<file path="config.mk">
export PLATFORM = ihp-sg13g2
export DESIGN_NAME = mat_vec_engine
export DESIGN_NICKNAME = d
export VERILOG_FILES = /design/src/rtl/mat_vec_pkg.sv /design/src/rtl/mat_vec_mac.sv /design/src/rtl/mat_vec_engine.sv
export SDC_FILE = /design/constraint.sdc
export NUM_CORES = 2
export LEC_CHECK = 0
export BUFFER_PORTS_ARGS = -buffer_cell sg13g2_buf_2
export CORE_MARGIN = 22
export CORE_UTILIZATION = 49
export CTS_BUF_LIST = sg13g2_buf_4 sg13g2_buf_8
export DETAILED_ROUTE_END_ITERATION = 16
export PLACE_DENSITY_LB_ADDON = 0.05
export SLEW_MARGIN = 15
export SYNTH_ARGS = -nofsm -noshare
export SYNTH_HDL_FRONTEND = slang
export SYNTH_SLANG_ARGS = --single-unit
</file>
<file path="constraint.sdc">
create_clock -name clk -period 4.73 [get_ports clk]
set_clock_uncertainty 0.1 [all_clocks]
set_input_delay 0.2365 -clock clk [delete_from_list [all_inputs] [get_ports clk]]
set_output_delay 0.2365 -clock clk [all_outputs]
set_load 0.005 [all_outputs]
</file>
<file path="src/rtl/mat_vec_pkg.sv">
`default_nettype none
// +------------------------------------------------------------------+
// | Module   : mat_vec_pkg                                           |
// | Purpose  : Shared state encoding and sizing constants for the    |
// |            matrix-vector engine.                                 |
// | Revision : 1.0 - initial release                                 |
// +------------------------------------------------------------------+
package mat_vec_pkg;

  // Width of the runtime dimension input and of the row/column counters.
  localparam int DIM_W           = 5;
  localparam int DEFAULT_MAX_DIM = 8;

  typedef enum logic [2:0] {
    IDLE     = 3'd0,
    LOAD_VEC = 3'd1,
    RD_MAT   = 3'd2,
    WR_RES   = 3'd3,
    FIN      = 3'd4
  } state_t;

endpackage
`default_nettype wire

</file>
<file path="src/rtl/mat_vec_mac.sv">
`default_nettype none
// +------------------------------------------------------------------+
// | Module   : mat_vec_mac                                           |
// | Purpose  : Multiply-accumulate with truncated product and        |
// |            modulo-2^DATA_W accumulator.                          |
// | Revision : 1.0 - initial release                                 |
// +------------------------------------------------------------------+
module mat_vec_mac #(
  parameter int DATA_W = 32
) (
  input  logic              clk,
  input  logic              rst_n,
  input  logic              clr,
  input  logic              en,
  input  logic [DATA_W-1:0] a,
  input  logic [DATA_W-1:0] b,
  output logic [DATA_W-1:0] acc
);

  logic [DATA_W-1:0] r_acc;
  logic [DATA_W-1:0] w_prod;

  // Only the low DATA_W bits of the product matter, which makes the
  // result identical for signed and unsigned operands.
  assign w_prod = a * b;
  assign acc    = r_acc;

  // Accumulator: clear has priority over accumulate.
  always_ff @(posedge clk or negedge rst_n) begin
    if (!rst_n) begin
      r_acc <= '0;
    end else if (clr) begin
      r_acc <= '0;
    end else if (en) begin
      r_acc <= r_acc + w_prod;
    end
  end

endmodule
`default_nettype wire

</file>
<file path="src/rtl/mat_vec_engine.sv">
`default_nettype none
// +------------------------------------------------------------------+
// | Module   : mat_vec_engine                                        |
// | Purpose  : res = mat * vec over a single-port word memory with   |
// |            a req/ack handshake; vec is buffered once per run.    |
// | Revision : 1.0 - initial release                                 |
// +------------------------------------------------------------------+
module mat_vec_engine
  import mat_vec_pkg::*;
#(
  parameter int DATA_W  = 32,
  parameter int ADDR_W  = 32,
  parameter int MAX_DIM = DEFAULT_MAX_DIM
) (
  input  logic              clk,
  input  logic              rst_n,
  input  logic              start,
  input  logic [DIM_W-1:0]  dim,
  input  logic [ADDR_W-1:0] matBase,
  input  logic [ADDR_W-1:0] vecBase,
  input  logic [ADDR_W-1:0] resBase,
  output logic              memReq,
  output logic              memWrite,
  output logic [ADDR_W-1:0] memAddr,
  output logic [DATA_W-1:0] memWData,
  input  logic [DATA_W-1:0] memRData,
  input  logic              memAck,
  output logic              busy,
  output logic              done,
  output logic              error
);

  localparam int               c_IDX_W   = (MAX_DIM > 1) ? $clog2(MAX_DIM) : 1;
  localparam int               c_BUF_N   = 1 << c_IDX_W;
  localparam logic [DIM_W-1:0] c_MAX_DIM = DIM_W'(MAX_DIM);

  state_t              r_state, w_next;
  logic [DIM_W-1:0]    r_n, r_i, r_j;
  logic [ADDR_W-1:0]   r_mat_addr, r_vec_base, r_res_base;
  logic                r_err;
  logic [DATA_W-1:0]   r_vbuf [c_BUF_N];
  logic [c_IDX_W-1:0]  w_idx;
  logic                w_dim_ok, w_last_j, w_last_i, w_mac_en, w_mac_clr;
  logic [DATA_W-1:0]   w_acc;

  assign w_dim_ok = (dim != '0) && (dim <= c_MAX_DIM);
  assign w_last_j = (r_j == r_n - DIM_W'(1));
  assign w_last_i = (r_i == r_n - DIM_W'(1));
  assign w_idx    = r_j[c_IDX_W-1:0];

  mat_vec_mac #(.DATA_W(DATA_W)) u_mac (
    .clk   (clk),
    .rst_n (rst_n),
    .clr   (w_mac_clr),
    .en    (w_mac_en),
    .a     (memRData),
    .b     (r_vbuf[w_idx]),
    .acc   (w_acc)
  );

  // State register.
  always_ff @(posedge clk or negedge rst_n) begin
    if (!rst_n) r_state <= IDLE;
    else        r_state <= w_next;
  end

  // Next state and bus outputs; request fields depend only on registered
  // state, so they hold steady until the ack cycle.
  always_comb begin
    w_next    = r_state;
    memReq    = 1'b0;
    memWrite  = 1'b0;
    memAddr   = '0;
    memWData  = '0;
    busy      = 1'b1;
    done      = 1'b0;
    error     = 1'b0;
    w_mac_en  = 1'b0;
    w_mac_clr = 1'b0;
    unique case (r_state)
      IDLE: begin
        busy = 1'b0;
        if (start) w_next = w_dim_ok ? LOAD_VEC : FIN;
      end
      LOAD_VEC: begin
        memReq  = 1'b1;
        memAddr = r_vec_base + ADDR_W'(r_j);
        if (memAck && w_last_j) w_next = RD_MAT;
      end
      RD_MAT: begin
        memReq   = 1'b1;
        memAddr  = r_mat_addr;
        w_mac_en = memAck;
        if (memAck && w_last_j) w_next = WR_RES;
      end
      WR_RES: begin
        memReq    = 1'b1;
        memWrite  = 1'b1;
        memAddr   = r_res_base + ADDR_W'(r_i);
        memWData  = w_acc;
        w_mac_clr = memAck;
        if (memAck) w_next = w_last_i ? FIN : RD_MAT;
      end
      FIN: begin
        done   = 1'b1;
        error  = r_err;
        w_next = IDLE;
      end
      default: w_next = IDLE;
    endcase
  end

  // Run parameters, counters and the running row-major matrix address.
  always_ff @(posedge clk or negedge rst_n) begin
    if (!rst_n) begin
      r_n        <= '0;
      r_i        <= '0;
      r_j        <= '0;
      r_mat_addr <= '0;
      r_vec_base <= '0;
      r_res_base <= '0;
      r_err      <= 1'b0;
    end else begin
      unique case (r_state)
        IDLE: if (start) begin
          r_n        <= dim;
          r_i        <= '0;
          r_j        <= '0;
          r_mat_addr <= matBase;
          r_vec_base <= vecBase;
          r_res_base <= resBase;
          r_err      <= !w_dim_ok;
        end
        LOAD_VEC: if (memAck) r_j <= w_last_j ? '0 : r_j + DIM_W'(1);
        RD_MAT: if (memAck) begin
          r_mat_addr <= r_mat_addr + ADDR_W'(1);
          r_j        <= w_last_j ? '0 : r_j + DIM_W'(1);
        end
        WR_RES: if (memAck) r_i <= r_i + DIM_W'(1);
        FIN:    r_err <= 1'b0;
        default: ;
      endcase
    end
  end

  // Vector buffer fill; contents survive reset by design.
  always_ff @(posedge clk) begin
    if (r_state == LOAD_VEC && memAck) r_vbuf[w_idx] <= memRData;
  end

endmodule
`default_nettype wire
</file>
==> run summary <==
Cell mode on critical path = a221oi_1
# Taps = 0
Max-Cap Viols = 0
CP max stage delay = 0.25 ns
Clock Path Buffers = 3
# diodes = 0
Part of the cycle the worst path needs = 115.9%
Final setup fails = 11
WS Path Type = flop to flop
Initial drt markers = 2429
Critical path capture point type = flop
First-pass GRT wire length = 309.4 mm
Worst-Skew Late Latency = 0.38 ns
Routability cong. = 0.4956
Failing checks = negative setup slack
Row count = 106
Slew @ Worst Pin = 0.9841 ns
Die height = 446.4 um
HPWL after detailed placement = 170.6 mm
CP Launch Type = flop
FMAX = 182.4 MHz
Total CTS buffers = 61
Simple-Gate Fraction of Synth Area = 21.43%
Full die area = 199200 sq um
WP data required = 4.87 ns
Final WL = 207.8 mm
Synth-to-Final Area Change = 24.23%
DR pass1 iterations = 5
Hold Path Class = input port to flop
Aggregate global routing overflow = 0
CP Data Arrival Time = 5.62 ns
Core box area = 161200 sq um
Root Driver = buf_8
Yosys reg bits = 403
Post-synthesis mux area share = 10.13%
Synth warn = 1
Vias in the first global route = 44.86k
Tmin final = 5.481 ns
Post-synth cell types = 43
Initial Util = 49.22%
Sink Count = 403
H-tree levels = 3
Largest family of logic cells by synthesized area = simple AND/OR/NAND/NOR gates
Reg clk slew, reported paths = 0.04 ns
Synthesized cell area = 79330 sq um
Total number of vias = 46.02k
Layout cell share with drive strength beyond 1 = 7.874%
Hold slack = 0.09145 ns
Filler cells = 8994
Gr usage total = 13.16%
Compound-Gate Fraction of Synth Area = 15.71%
DRC viols = 0
Slowest-stage cell, CP = dfrbpq_2
Hold Vio Cnt, Final = 0
Slew HR = 60.75%
CP max FO = 7
DP Area = 93030 sq um
Design area = 98550 sq um
Largest net degree at the start of global routing = 9
Syn Inst Count = 5954
TritonCTS clock tree = done
Initial antenna violation count = 1
Status = finished, violations left
Post-route ant nets = 0
Layout Nets = 8321
DR WL/cell = 25.36 um
I/O Buffers = 205
Sequential cell area fraction in the yosys report = 24.89%
Xor/xnor share of the synthesized area = 19.51%
Syn Area/Cell = 13.32 sq um
IO Pins = 206
Max-fanout violation count = 0
Die width = 446.4 um
Setup ws final = -0.7511 ns
RSZ-0062 raised after global routing = true
Vias per inst = 5.618
Max-slew violation count = 0
## layout make-up
cell class              instances  area, sq um  area share [%]
clock inverters                 6        45.36         0.04603
flip-flops and latches        403        19750           20.04
inverters                     120        662.3          0.6720
repair buffers               2547        21460           21.77
multi-input cells            4795        53250           54.03
tie cells                     256         1858           1.885
clock buffers                  65         1533           1.556
## repair_timing
action / in CTS / in global routing
endpoints found under the setup margin: 20 / 23
pin swaps: 118 / 121
setup buffers: 200 / 62
gates resized for setup: 57 / 52
hold buffers: 99 / 3
endpoints found under the hold margin: 102 / 3
## metal layers
| layer | up-vias | global-route usage, % | wire length, um |
|---|---|---|---|
| Metal5 | - | 0 | 48 |
| Metal4 | 10 | 0.5041 | 8946 |
| Metal2 | 20450 | 30.99 | 104500 |
| Metal1 | 24320 | - | - |
| Metal3 | 1235 | 22.02 | 94310 |
## per-stage QoR
step                      instances  setup WS (ns)  util (%)  setup TNS, ns
after floorplan                6209        -0.1285         -        -0.3337
after global placement         7783        -0.6233     57.72         -5.397
after detailed placement       7784        -0.7703     57.72         -7.225
after CTS                      8148        -0.5551     60.78         -5.730
after global routing           8192         -1.147     61.15         -13.33
final                          8192        -0.7511     61.15         -7.165
## cells in the final DEF, fill, tap and decap left out, types with 128 or more instances in the layout
| cell type | n |
|---|---|
| a21o_1 | 142 |
| a21oi_1 | 340 |
| a22oi_1 | 128 |
| buf_1 | 1966 |
| buf_2 | 378 |
| dfrbpq_1 | 400 |
| mux2_1 | 402 |
| nand2_1 | 821 |
| nand2b_1 | 130 |
| nor2_1 | 437 |
| o21ai_1 | 539 |
| tiehi | 256 |
| xnor2_1 | 814 |
| xor2_1 | 252 |
## critical path: cells and delay by family (launching register included)
| kind | cells | cell delay [ns] |
|---|---|---|
| AO/OA/AOI/OAI | 17 | 2.24 |
| buffers and inverters | 12 | 1.22 |
| AND/OR/NAND/NOR | 7 | 0.81 |
| XOR/XNOR | 4 | 0.43 |
| multiplexers | 2 | 0.30 |
| flip-flops | 1 | 0.25 |
## flip-flops by register name, indices dropped and copies added (netlist names), 5 cells and up
signal / flops
r_vbuf: 256
r_mat_addr: 32
r_i: 5
r_n: 5
r_res_base: 32
r_j: 5
u_mac.acc: 32
r_vec_base: 32
## path summary, 6_finish.rpt
path / startpoint / to / slack [ns] / cells past startpoint
max: r_j[1] / u_mac.acc[28] / -0.75 / 42
min: matBase[2] / r_mat_addr[2] / 0.09 / 3
max reg2reg: r_j[1] / u_mac.acc[28] / -0.75 / 42
min reg2reg: r_vbuf[0][1] / r_vbuf[0][1] / 0.19 / 2
max in group asynchronous: rst_n / u_mac.acc[25] / 2.94 / 7
min in group asynchronous: rst_n / r_vec_base[13] / 0.39 / 2
## cells by family after synthesis
kind of cell | count (synthesis)
compound gates | 1243
xor+xnor | 1066
buf+inv | 755
flops | 403
mux | 423
other cells | 1
simple gates | 2063
## cells in the mapped netlist (all sizes together)
library cell / count / area share, %
nor3: 87 / 1.0
and4: 22 / 0.40
a21o: 145 / 2.3
a22oi: 128 / 1.8
and3: 25 / 0.40
nand3b: 14 / 0.22
nor2b: 95 / 1.1
and2: 127 / 1.5
nand3: 123 / 1.4
or2: 58 / 0.66
inv: 120 / 0.83
o21ai: 539 / 6.2
nor2: 453 / 4.2
tiehi: 1 / 0.0091
or3: 19 / 0.30
xor2: 252 / 4.6
or4: 6 / 0.11
mux2: 405 / 9.3
xnor2: 814 / 15
dfrbpq: 403 / 25
nand2: 831 / 7.6
nor4: 29 / 0.47
nand2b: 133 / 1.5
mux4: 18 / 0.86
buf: 635 / 7.5
a221oi: 61 / 1.1
a21oi: 370 / 4.3
nand4: 41 / 0.56
Power is left out: the tool's default activity adds up to more than one toggle a clock period on the data nets, which glitch-free logic cannot reach.
